File: config.mk
export PLATFORM = asap7
export DESIGN_NAME = uart_rx
export DESIGN_NICKNAME = d
export VERILOG_FILES = /design/src/rtl/uart_rx.sv
export SDC_FILE = /design/constraint.sdc
export NUM_CORES = 1
export LEC_CHECK = 0
export BUFFER_PORTS_ARGS = -buffer_cell BUFx2_ASAP7_75t_R
export CORE_ASPECT_RATIO = 1.75
export CORE_MARGIN = 1
export CORE_UTILIZATION = 50
export CORNER = BC
export DETAILED_ROUTE_END_ITERATION = 8
export PLACE_DENSITY = 0.7
export SLEW_MARGIN = 10
export SYNTH_ARGS = -nofsm -noshare
export SYNTH_HDL_FRONTEND = slang
export SYNTH_SLANG_ARGS = --single-unit
File: constraint.sdc
# times in ps, capacitances in fF
create_clock -name clk -period 430 [get_ports clk]
set_input_delay 43 -clock clk [delete_from_list [all_inputs] [get_ports clk]]
set_output_delay 43 -clock clk [all_outputs]
set_load 2 [all_outputs]
File: src/rtl/uart_rx.sv
// 8N1 UART receiver: 2-flop synchronized input, mid-bit sampling, level-style
// valid / framing-error flags that hold until the next accepted start edge.
module uart_rx #(
  parameter int CLK_FREQ_HZ = 50000000,
  parameter int BAUD_RATE   = 9600
) (
  input  logic       clk,
  input  logic       rst,
  input  logic       rx_serial,
  output logic [7:0] rx_data,
  output logic       rx_data_valid,
  output logic       framing_error
);

  localparam int CLKS_PER_BIT = CLK_FREQ_HZ / BAUD_RATE;
  localparam int HALF_BIT     = CLKS_PER_BIT / 2;
  localparam int CNT_W        = (CLKS_PER_BIT > 2) ? $clog2(CLKS_PER_BIT) : 1;

  typedef enum logic [1:0] {IDLE, START, DATA, STOP} state_t;

  state_t             state, state_n;
  logic [1:0]         sync_q;
  logic               rx_prev;
  logic               rx_s;
  logic               fall;
  logic [CNT_W-1:0]   cnt;
  logic [2:0]         bit_idx;
  logic [7:0]         shreg;
  logic               half_done;
  logic               full_done;

  assign rx_s      = sync_q[1];
  assign fall      = rx_prev & ~rx_s;
  assign half_done = (cnt == CNT_W'(HALF_BIT - 1));
  assign full_done = (cnt == CNT_W'(CLKS_PER_BIT - 1));

  always_ff @(posedge clk or posedge rst) begin
    if (rst) begin
      sync_q  <= 2'b11;
      rx_prev <= 1'b1;
    end else begin
      sync_q  <= {sync_q[0], rx_serial};
      rx_prev <= rx_s;
    end
  end

  always_ff @(posedge clk or posedge rst) begin
    if (rst) state <= IDLE;
    else     state <= state_n;
  end

  always_comb begin
    state_n = state;
    case (state)
      IDLE:  if (fall) state_n = START;
      // a line that is high again at mid start bit was only a glitch
      START: if (half_done) state_n = rx_s ? IDLE : DATA;
      DATA:  if (full_done && bit_idx == 3'd7) state_n = STOP;
      STOP:  if (full_done) state_n = IDLE;
      default: state_n = IDLE;
    endcase
  end

  always_ff @(posedge clk or posedge rst) begin
    if (rst) begin
      cnt           <= '0;
      bit_idx       <= '0;
      shreg         <= '0;
      rx_data       <= '0;
      rx_data_valid <= 1'b0;
      framing_error <= 1'b0;
    end else begin
      case (state)
        IDLE: begin
          cnt <= '0;
          if (fall) begin
            rx_data_valid <= 1'b0;
            framing_error <= 1'b0;
          end
        end
        START: begin
          if (half_done) begin
            cnt     <= '0;
            bit_idx <= '0;
          end else begin
            cnt <= cnt + CNT_W'(1);
          end
        end
        DATA: begin
          if (full_done) begin
            cnt            <= '0;
            shreg[bit_idx] <= rx_s;
            bit_idx        <= bit_idx + 3'd1;
          end else begin
            cnt <= cnt + CNT_W'(1);
          end
        end
        STOP: begin
          if (full_done) begin
            cnt           <= '0;
            rx_data       <= shreg;
            rx_data_valid <= rx_s;
            framing_error <= ~rx_s;
          end else begin
            cnt <= cnt + CNT_W'(1);
          end
        end
        default: cnt <= '0;
      endcase
    end
  end

endmodule

== Yosys cells after proc, flatten, opt, wreduce, memory -nomap -nowiden ==
Index checks and enable logic that the tools add are counted.
W data, S select, Z words.
Operators by class
  add/subtract/negate cells: 2
  $mul: 0
  divide/modulo/power cells: 0
  magnitude comparators: 2
  eq/ne operators: 11
  shifts and indexed selects: 0
  mux-type cells: 20
  bitwise gates (word level): 2
  reductions and logical operators: 11
Operator list (count)
  $pmux W13 S3: 1
  $mux W13: 2
  $add A13 B1 Y13 const B: 1
  $eq A13 B12 Y1 const B: 1
  $eq A13 B13 Y1 const B: 1
  $mux W2: 5
  $ne A2 B2 Y1 const B: 5
  $bwmux W8: 1
  $pmux W2 S4: 1
  $mux W3: 2
  $pmux W3 S2: 1
  $reduce_and A3 Y1: 2
  $eq A2 B2 Y1 const B: 2
  $lt A3 B4 Y1 const B: 1
  $mux W1: 4
  $pmux W1 S2: 2
  $reduce_and A2 Y1: 2
  $reduce_and A4 Y1: 1
  $reduce_bool A2 Y1: 2
  $add A3 B1 Y3 const B: 1
  $demux W1 S3: 1
  $eq A3 B3 Y1 const B: 1
  $ge A3 B1 Y1 const B: 1
  $eq A2 B1 Y1 const B: 1
  other kinds (5): 6
Word-level totals
  flip-flop bits (word level): 39
  bits in latches: 0
  bits in writable memories: 0
  ROM bits: 0
  bits of input ports: 3
  output and inout port bits: 10
  word-level logic and storage cells: 57
  memories: 0

== Logic depth before layout (Yosys ltp) ==
Gate-level depths: netlist (run 1).
  word-level depth: 5
  gate-level depth with buffers: 8
  depth with buffers taken out: 5

== Worst setup path before layout (run 1) ==
Ideal clock, no wire load.
  path type: flip-flop to flip-flop
  from: register cnt[0]
  to: register cnt[12]
  library setup time: 14.6 ps
  arrival time: 219.0 ps
  required time: 415.4 ps
  path slack: 196.4 ps
  stages on the path, launching flop included: 6
  path buffers: 0
  clock period less this slack: 233.6 ps
  cells stage by stage: DFFASRHQNx1 > OR5x1 > OR4x1 > OR5x1 > XOR2x2 > AND2x2
Between the ends
  longest elaborated chain between the ends: 3
  elaborated cells on any way between the ends: 6
  classes of those cells: add/sub (1); eq/ne (2); mux (3)
RTL lines
  start, declared: RTL line 26  | logic [CNT_W-1:0] cnt;
  start signal, assigned: RTL line 86  | cnt <= cnt + CNT_W'(1);
  start signal, assigned: RTL line 95  | cnt <= cnt + CNT_W'(1);
  start signal, assigned: RTL line 105  | cnt <= cnt + CNT_W'(1);
  $add A13 B1 Y13 (tied with other cells): RTL line 86, 95, 105
  $mux W13, on equally long branches: RTL line 82, 90, 99
  $pmux W13 S3 *: RTL line 73  | case (state)
Mark *: on every way between the ends. The rest lies on a longest branch, timed or not.
A chain may end at the register's enable or synchronous reset.

== Final worst setup path (run 1) ==
  from: register cnt[0]
  to: register shreg[7]
Between the ends
  longest elaborated chain between the ends: 2
RTL lines
  $eq A13 B13 Y1: RTL line 35  | assign full_done = (cnt == CNT_W'(CLKS_PER_BIT - 1));
  $reduce_and A2 Y1 (no line)
  end signal, assigned by index: RTL line 92  | shreg[bit_idx] <= rx_s;
  end, declared: RTL line 28  | logic [7:0] shreg;
No other way between the ends.

==> impl_results.md, run 1 <==
- Max_slew headroom: 44.6%
- Ant. Diodes: 0
- Hold Vio Cnt, Final: 0
- Cell Chain, Critical Path: OR3x2 > OR5x1 > OR4x1 > OAI21x1 > AND2x4
- Outcome: finished clean
- CTS tree: built
- GRT Overall Usage: 6.37%
- Max Transition Viols Final: 0
- Fillers: around 360
- DR vias: around 1800
- Gr ovfl total: 0
- Initial Utilization: roughly half
- Hold Path Origin: rx_serial
- TritonCTS Buffers: 5
- # IOs: 13
- First-pass GRT wire length: 768 microns
- P per Cell Area: 6850 nW/um^2
- Multi-input gate area: 12.3 sq um
- Syn. warnings: 1
- Routed len/inst: roughly 1.4 microns
- Mapped Area: 29.2 sq um
- Sequential cell area: 14.8 sq um
- LEAKAGE: 0.0151 uW
- M3 Wirelength: approximately 280 microns
- Post-synthesis sequential area ratio: 50.7%
- Largest net degree at the start of global routing: 29
- Hold Buf Count CTS: 0
- RR Endpoint: shreg[7]
- Synthesis-to-finish area growth: 14.9%
- Critical Path Source Type: register
- Final wirelength: 451 microns
- Non-Filler Instances: 316
- Biggest fanout along the worst timing path: 9
- WHS: about 14 ps
- Worst R2R Setup Slack: around 170 ps
- IO buf count: 12
- IR Drop Worst-Case VDD: 4.04 mV
- Share of cells above drive strength 1: 24.0%
- Post-route ant nets: 0
- # rows: 37
- Root buf cell: BUFx2
- Die Ht: 12.1 microns
- Slowest cell delay on critical path: just over 60 ps
- Final net count: 246
- Die area: 94.0 sq um
- Hold EP: sync_q[0]
- Worst reg2reg path depth: 5
- Clk pin slew, worst setup/hold paths: 23 ps
- Post-synth ARST share: 100%
- Setup Buffers After CTS: 0
- DRT Pass-1 Iters: 2
- Hold depth: 2
- Max Freq: 3910 MHz
- Core Box Area: 57.2 sq um
- Number of global-route vias before repair: 1728
- M4 routed wirelength: 15 microns
- Worst Setup End Kind: register
- WP data required: around 460 ps
- H-tree Lvls: 2
- Critical path startpoint: cnt[0]
- M2 WL: roughly 140 microns
- FF+latch count, synth: 39
- Final min period: 256 ps
- Later-pin clock latency in the skew report: 38 ps
- Routed vias/inst: around 5.7
- Netlist cell types: 32
- Max-cap violations: 0
- Detailed Place HPWL: 350 microns
- Final setup viols: 0
- Die W: 7.77 microns
- Final Cycle Share: around three fifths
- Hold Path Class: input pin to register
- DP Cell Count: a little over 300
- Most frequent cells in the layout: DFFASRHQNx1, TIEHIx1, INVx1, NAND2x1, BUFx2
- DRT iter0 DRCs: 43
- Worst-Margin Slew: 177 ps
- Worst Setup Path Type: register to register
- RSZ-0062 raised after global routing: false
- Longest Clk Path Bufs: 2
- Sum Neg Setup Slack: 0 ps
- Clk sinks: 39
- Clock skew: 3.14 ps
- Synth Area per Inst: around 0.15 sq um
- CP Data Arrival Time: 281 ps
- Worst path slowest cell: DFFASRHQNx1
- Final Wtd Congestion: 0.518
- Worst r2r src: cnt[0]
- DR DRC count: 0
- CTS resizes: 0
- Main flop type after synthesis: DFFASRHQNx1
- Post-synthesis instance total: 193
-- layout make-up --
| cell class | instances | area share (%) |
|---|---|---|
| Sequential cell | 39 | 44.1 |
| Inverter | 23 | 3.05 |
| Tap cell | 74 | 6.44 |
| Multi-Input combinational cell | 121 | 36.9 |
| Clock buffer | 6 | 1.31 |
| Tie cell | 39 | 5.09 |
| Timing Repair Buffer | 14 | 3.09 |
-- registers in the layout, summed over array words and instances (netlist names) --
signal,flops
cnt,13
state,2
bit_idx,3
sync_q,2
shreg,8
framing_error,1
rx_data,8
rx_prev,1
rx_data_valid,1
-- power breakdown --
part	leakage [uW]	switching [uW]	internal, uW
Clock	0.000261	40.5	18.8
Combinational	0.0109	31.2	24.2
Sequential	0.00400	19.0	95.8
Total	0.0151	90.7	139
-- worst max-delay path by stage --
stage	end	slack, ps	cells past startpoint
after floorplan	cnt[12]	196	5
after global placement	shreg[7]	183	5
after detailed placement	shreg[7]	180	5
after CTS	shreg[7]	175	5
after global routing	rx_data[6]	169	4
final	shreg[7]	174	5
-- metal layers --
| layer | up-vias | global-route usage [%] | share of wire [%] |
|---|---|---|---|
| M1 | 704 | - | - |
| M2 | 1040 | 11.2 | 32 |
| M3 | 34 | 15.4 | 62 |
| M4 | 11 | 1.53 | 3.3 |
| M5 | 0 | 2.31 | 2.7 |
| M6 | 0 | 0 | 0 |
| M7 | - | 0 | 0 |
-- worst max-delay path: cells and delay by family (launching register included) --
| kind | cells | cell delay [ps] |
|---|---|---|
| flip-flops | 1 | 61 |
| AND/OR/NAND/NOR | 4 | 161 |
| AO/OA/AOI/OAI | 1 | 19 |
-- cell usage after synthesis (all sizes together) (2+ instances only) --
cell	count	area, sq um
DFFASRHQN	39	14.8
INV	23	1.02
NAND2	22	1.92
AND2	15	1.55
OR3	14	1.24
OAI21	12	1.40
OA21	11	1.12
BUF	9	0.962
AND3	8	0.700
NOR2	6	0.525
OR5	6	0.700
AO21	4	0.350
OR4	4	0.408
AND4	3	0.306
OR2	3	0.292
XOR2	3	0.481
OA211	2	0.233
-- kinds of logic (layout without fill, tap and decap cells) --
group,count (synthesis),in the layout,share of synthesized area (%)
buf+inv,32,43,6.80
xor+xnor,4,4,2.20
compound gates,33,33,12.5
flops,39,39,50.7
other cells,1,39,0.150
simple gates,84,84,27.7
-- per-stage QoR --
stage	instance area [sq um]	worst slack [ps]	total power, uW	utilization, %
3_3_place_gp	33.0	183	172	57.7
2_1_floorplan	30.8	196	169	-
5_1_grt	33.5	169	238	58.6
6_report	33.5	174	230	58.6
4_1_cts	33.4	175	230	58.4
3_5_place_dp	33.0	180	173	57.7
Power figures use the tool's default switching activity.
==> inputs of run 2 (changes only) <==
==> constraint.sdc (replaced) <==
# times in ps, capacitances in fF
create_clock -name clk -period 260 [get_ports clk]
set_input_delay 26 -clock clk [delete_from_list [all_inputs] [get_ports clk]]
set_output_delay 26 -clock clk [all_outputs]
set_load 2 [all_outputs]
==> impl_results.md, run 2 (synthesis gave the netlist of run 1 again) <==
- Worst Setup End Kind: register (unchanged)
- Hold EP: sync_q[0] (unchanged)
- M4 routed wirelength: 19 microns (was 15 microns)
- Most frequent cells in the layout: DFFASRHQNx1, TIEHIx1, INVx1, NAND2x1, BUFx2 (unchanged)
- RSZ-0062 raised after global routing: false (unchanged)
- Hold Path Class: input pin to register (unchanged)
- Pre-CTS setup slack: 27.7 ps (was 180 ps)
- Clk pin slew, worst setup/hold paths: 26 ps (was 23 ps)
- Final min period: 237 ps (was 256 ps)
- Worst setup margin: 23.5 ps (was 174 ps)
- Worst reg2reg path depth: 5 (unchanged)
- Critical path startpoint: cnt[0] (unchanged)
- M3 Wirelength: 287 microns (was 279 microns)
- Worst r2r src: cnt[0] (unchanged)
- Max Transition Viols Final: 0 (unchanged)
- Worst R2R Setup Slack: 23 ps (was 174 ps)
- TritonCTS Buffers: 5 (unchanged)
- Ant. Diodes: 0 (unchanged)
- Sum Neg Setup Slack: 0 ps (unchanged)
- Slowest cell delay on critical path: 61 ps (about the same)
- Die W: 7.77 microns (unchanged)
- Initial Utilization: 51.0% (unchanged)
- Outcome: finished clean (unchanged)
- Post-Layout Inst Area: 34.4 sq um (was 33.5 sq um)
- Non-Filler Instances: 324 (was 316)
- CTS tree: built (unchanged)
- Worst path slowest cell: DFFASRHQNx1 (unchanged)
- Gr ovfl total: 0 (unchanged)
- Clock skew: 4.10 ps (was 3.14 ps)
- Detailed Place HPWL: 346 microns (was 350 microns)
- IO buf count: 12 (unchanged)
- Biggest fanout along the worst timing path: 9 (unchanged)
- Final Wtd Congestion: 0.506 (was 0.518)
- Number of global-route vias before repair: 1784 (was 1728)
- Post-DP Area: 33.4 sq um (was 33.0 sq um)
- Setup Buffers After CTS: 0 (unchanged)
- DRT iter0 DRCs: 64 (was 43)
- # IOs: 13 (unchanged)
- H-tree Lvls: 2 (unchanged)
- RR Endpoint: shreg[5] (was shreg[7])
- Root buf cell: BUFx2 (unchanged)
- Largest registers: cnt: 13 flops, rx_data: 8 flops, shreg: 8 flops (unchanged)
- Cell Chain, Critical Path: OR3x2 > OR5x1 > OR4x1 > OAI21x1 > AND2x4 (unchanged)
- DRT Pass-1 Iters: 2 (unchanged)
- Final wirelength: 463 microns (was 451 microns)
- Hold Path Origin: rx_serial (unchanged)
- # rows: 37 (unchanged)
- Post-route ant nets: 0 (unchanged)
- First-pass GRT wire length: 780 microns (was 768 microns)
- Hold Vio Cnt, Final: 0 (unchanged)
- P per Cell Area: 12600 nW/um^2 (was 6850 nW/um^2)
- Worst-Margin Slew: 95.5 ps (was 177 ps)
- Longest Clk Path Bufs: 2 (unchanged)
- Crit-path leading delay family: simple AND/OR/NAND/NOR gates (unchanged)
- CTS resizes: 0 (unchanged)
- Routed vias/inst: 5.53 (was 5.66)
- Max-cap violations: 0 (unchanged)
- Core Box Area: 57.2 sq um (unchanged)
- Final net count: 252 (was 246)
- Die Ht: 12.1 microns (unchanged)
- WP data required: 288 ps (was 455 ps)
- Sequential cell area: 14.8 sq um (unchanged)
- Worst path bufs/invs: 0 (unchanged)
- Final core area utilization: 60.2% (was 58.6%)
- Multi-input gate area: 12.3 sq um (unchanged)
- Hold depth: 3 (was 2)
- Critical Path Source Type: register (unchanged)
- Worst Setup Path Type: register to register (unchanged)
- Synthesis-to-finish area growth: 18.0% (was 14.9%)
- LEAKAGE: 0.0162 uW (was 0.0151 uW)
- Final setup viols: 0 (unchanged)
- Max_slew headroom: 70.1% (was 44.6%)
- GRT Overall Usage: 6.49% (was 6.37%)
- Max Freq: 4230 MHz (was 3910 MHz)
- Die area: 94.0 sq um (unchanged)
- Final Cycle Share: 91.0% (was 59.4%)
- DP Cell Count: 314 (was 309)
- Fillers: 325 (was 359)
- IR Drop Worst-Case VDD: 6.73 mV (was 4.04 mV)
- CP Data Arrival Time: 264 ps (was 281 ps)
- DR DRC count: 0 (unchanged)
- Hold Buf Count CTS: 2 (was 0)
- Largest net degree at the start of global routing: 40 (was 29)
- Share of cells above drive strength 1: 26.4% (was 24.0%)
- Routed len/inst: 1.43 microns (about the same)
- M2 WL: 143 microns (unchanged)
- Clk sinks: 39 (unchanged)
- Most flop-heavy register: cnt (unchanged)
- DR vias: 1793 (was 1789)
- Largest register FFs: 13 (unchanged)
- Later-pin clock latency in the skew report: 40 ps (was 38 ps)
run 2: worst max-delay path by stage:
stage / depth (start not counted) / end / slack, ps
6_report: 5 / shreg[5] / 23
5_1_grt: 5 / shreg[5] / 18
4_1_cts: 5 / shreg[1] / 24
3_5_place_dp: 5 / shreg[1] / 28
3_3_place_gp: 5 / shreg[3] / 31
2_1_floorplan: 5 / cnt[12] / 26
run 2: metal layers:
layer	vias to the layer above	share of wire, %	track usage (%)
M2	1020	31	10.7
M3	43	62	16.1
M4	12	4.1	1.85
M5	0	2.6	2.31
M7	-	0	0
M6	0	0	0
M1	718	-	-
run 2: worst register-to-register path: cells and delay by family (launching register included):
kind	cells	stage delay (ps)
flip-flops	1	61
AO/OA/AOI/OAI	1	21
AND/OR/NAND/NOR	4	144
run 2: report_power, final:
group / total, uW / internal [uW] / leakage, uW / switching, uW
Clock: 146 / 71.4 / 0.000647 / 75.1
Sequential: 181 / 158 / 0.00400 / 23.0
Combinational: 105 / 43.7 / 0.0116 / 61.2
run 2: per-stage QoR:
stage / hold WS [ps] / total power (uW)
finish: 6.62 / 433
global route: 4.59 / 449
CTS: 6.38 / 435
detailed placement: 27.2 / 289
global placement: 27.1 / 289
floorplan: 16.0 / 280
run 2: layout make-up:
class	count	share of cell area (%)
clock buffer	7	2.25
clock inverter	1	0.212
inverter	23	2.97
multi-input combinational	121	35.9
sequential	39	43.0
tap	74	6.27
tie	39	4.96
timing repair buffer	20	4.49
==> inputs of run 3 (changes only) <==
--- a/config.mk
+++ b/config.mk
@@ -6,12 +6,13 @@
 export NUM_CORES = 1
 export LEC_CHECK = 0
 export BUFFER_PORTS_ARGS = -buffer_cell BUFx2_ASAP7_75t_R
-export CORE_ASPECT_RATIO = 1.75
+export CORE_ASPECT_RATIO = 1.1
 export CORE_MARGIN = 1
 export CORE_UTILIZATION = 50
 export CORNER = BC
 export DETAILED_ROUTE_END_ITERATION = 8
-export PLACE_DENSITY = 0.7
+export PLACE_DENSITY = 0.78
+export RECOVER_POWER = 50
 export SLEW_MARGIN = 10
 export SYNTH_ARGS = -nofsm -noshare
 export SYNTH_HDL_FRONTEND = slang
==> impl_results.md, run 3 (synthesis gave the netlist of run 1 again) <==
- DR DRC count: 0 (unchanged)
- Gr ovfl total: 0 (unchanged)
- M3 Wirelength: 245 microns (was 287 microns)
- RSZ-0062 raised after global routing: false (unchanged)
- Routed vias/inst: 5.84 (was 5.53)
- Ant. Diodes: 0 (unchanged)
- Final Cycle Share: 91.0% (about the same)
- IO buf count: 12 (unchanged)
- CTS resizes: 0 (unchanged)
- Number of global-route vias before repair: 1750 (was 1784)
- Clk sinks: 39 (unchanged)
- IR Drop Worst-Case VDD: 2.93 mV (was 6.73 mV)
- M2 WL: 158 microns (was 143 microns)
- Worst-Margin Slew: 114 ps (was 95.5 ps)
- Final setup viols: 0 (unchanged)
- GRT Overall Usage: 6.32% (was 6.49%)
- DR vias: 1809 (was 1793)
- Initial Utilization: 51.5% (was 51.0%)
- Later-pin clock latency in the skew report: 39 ps (was 40 ps)
- P per Cell Area: 12700 nW/um^2 (was 12600 nW/um^2)
- Die W: 9.28 microns (was 7.77 microns)
- RR Endpoint: shreg[1] (was shreg[5])
- Critical path startpoint: cnt[0] (unchanged)
- Share of cells above drive strength 1: 26.6% (was 26.4%)
- Routed len/inst: 1.40 microns (was 1.43 microns)
- Hold Vio Cnt, Final: 0 (unchanged)
- CP Data Arrival Time: 264 ps (about the same)
- Worst Setup Path Type: register to register (unchanged)
- Max_slew headroom: 64.3% (was 70.1%)
- Outcome: finished clean (unchanged)
- Final min period: 237 ps (about the same)
- Sum Neg Setup Slack: 0 ps (unchanged)
- Largest registers: cnt: 13 flops, rx_data: 8 flops, shreg: 8 flops (unchanged)
- TritonCTS Buffers: 5 (unchanged)
- Longest Clk Path Bufs: 2 (unchanged)
- Largest net degree at the start of global routing: 18 (was 40)
- LEAKAGE: 0.0162 uW (about the same)
- Clock skew: 3.56 ps (was 4.10 ps)
- Die Ht: 10.0 microns (was 12.1 microns)
- Max Freq: 4230 MHz (about the same)
- First-pass GRT wire length: 759 microns (was 780 microns)
- Post-Layout Inst Area: 34.1 sq um (was 34.4 sq um)
- Die area: 92.9 sq um (was 94.0 sq um)
- Detailed Place HPWL: 328 microns (was 346 microns)
- Max Transition Viols Final: 0 (unchanged)
- M4 routed wirelength: 21 microns (was 19 microns)
- Worst reg2reg path depth: 5 (unchanged)
- Overall power: 432 uW (was 433 uW)
- Worst Setup End Kind: register (unchanged)
- Clk pin slew, worst setup/hold paths: 26 ps (about the same)
- Hold Path Class: input pin to register (unchanged)
- Final core area utilization: 60.1% (was 60.2%)
- WP data required: 287 ps (was 288 ps)
- Root buf cell: BUFx2 (unchanged)
- # IOs: 13 (unchanged)
- Final wirelength: 435 microns (was 463 microns)
- Biggest fanout along the worst timing path: 9 (unchanged)
- Worst Setup EP: shreg[1] (was shreg[5])
- Worst r2r src: cnt[0] (unchanged)
- Synthesis-to-finish area growth: 16.8% (was 18.0%)
- # rows: 29 (was 37)
- Final net count: 254 (was 252)
- Core Box Area: 56.7 sq um (was 57.2 sq um)
- Non-Filler Instances: 310 (was 324)
- Post-DP Area: 33.1 sq um (was 33.4 sq um)
- DP Cell Count: 300 (was 314)
- Worst R2R Setup Slack: 23 ps (about the same)
- DRT iter0 DRCs: 20 (was 64)
- Post-route ant nets: 0 (unchanged)
- Max-cap violations: 0 (unchanged)
- Critical Path Source Type: register (unchanged)
- Most flop-heavy register: cnt (unchanged)
- DRT Pass-1 Iters: 3 (was 2)
- CTS tree: built (unchanged)
- H-tree Lvls: 2 (unchanged)
- Most frequent cells in the layout: DFFASRHQNx1, TIEHIx1, INVx1, NAND2x1, BUFx2 (unchanged)
- Largest register FFs: 13 (unchanged)
- Final Wtd Congestion: 0.519 (was 0.506)
## run 3: cell count changes in the layout (fill, tap and decap cells not counted), sizes merged
cell,before,now
BUF,27,29
## run 3: worst max-delay path, cell delays in order, from the launching register on
cell	delay [ps]
DFFASRHQNx1	62
OR3x2	34
OR5x1	39
OR4x1	51
OAI21x1	20
AND2x4	17
## run 3: final cells by class
| type | instances | area, sq um |
|---|---|---|
| Clock buffer | 7 | 0.773 |
| Timing Repair Buffer | 22 | 1.68 |
| Fill cell | 307 | 22.6 |
| Inverter | 23 | 1.01 |
| Multi-Input combinational cell | 121 | 12.3 |
| Tap cell | 58 | 1.69 |
| Tie cell | 39 | 1.71 |
| Clock inverter | 1 | 0.0729 |
| Sequential cell | 39 | 14.8 |
## run 3: power by group
group / internal (uW) / leakage, uW / switching [uW]
logic: 44.0 / 0.0116 / 60.1
registers: 158 / 0.00400 / 22.8
clock network: 71.4 / 0.000647 / 75.2
total: 274 / 0.0162 / 158
## run 3: how the worst min path moves through the flow
| stage | cells past startpoint | slack [ps] | start | endpoint |
|---|---|---|---|---|
| floorplan | 0 | 16 | rx_serial | sync_q[0] |
| global placement | 1 | 27 | rx_serial | sync_q[0] |
| detailed placement | 1 | 27 | rx_serial | sync_q[0] |
| CTS | 3 | 6 | rx_serial | sync_q[0] |
| global route | 3 | 4 | rx_serial | sync_q[0] |
| finish | 3 | 7 | rx_serial | sync_q[0] |
## run 3: stage by stage
stage | worst slack, ps | hold WS, ps
after floorplan | 26.4 | 16.0
after global placement | 31.1 | 27.1
after detailed placement | 28.2 | 27.2
after CTS | 23.6 | 5.96
after global routing | 17.8 | 3.70
final | 23.3 | 6.66
## run 3: repair_timing
action / in CTS / in global routing
hold buffers: 2 / 0
hold endpoints to repair: 1 / 0
setup buffers: 0 / 0
setup endpoints to repair: 0 / 0
## run 3: layer usage
layer | GRT usage [%] | part of all wire [%] | vias to the layer above
M7 | 0 | 0 | -
M6 | 0 | 0 | 0
M5 | 1.99 | 2.3 | 0
M4 | 1.92 | 4.8 | 12
M3 | 14.0 | 56 | 53
M2 | 12.6 | 36 | 1022
M1 | - | - | 722
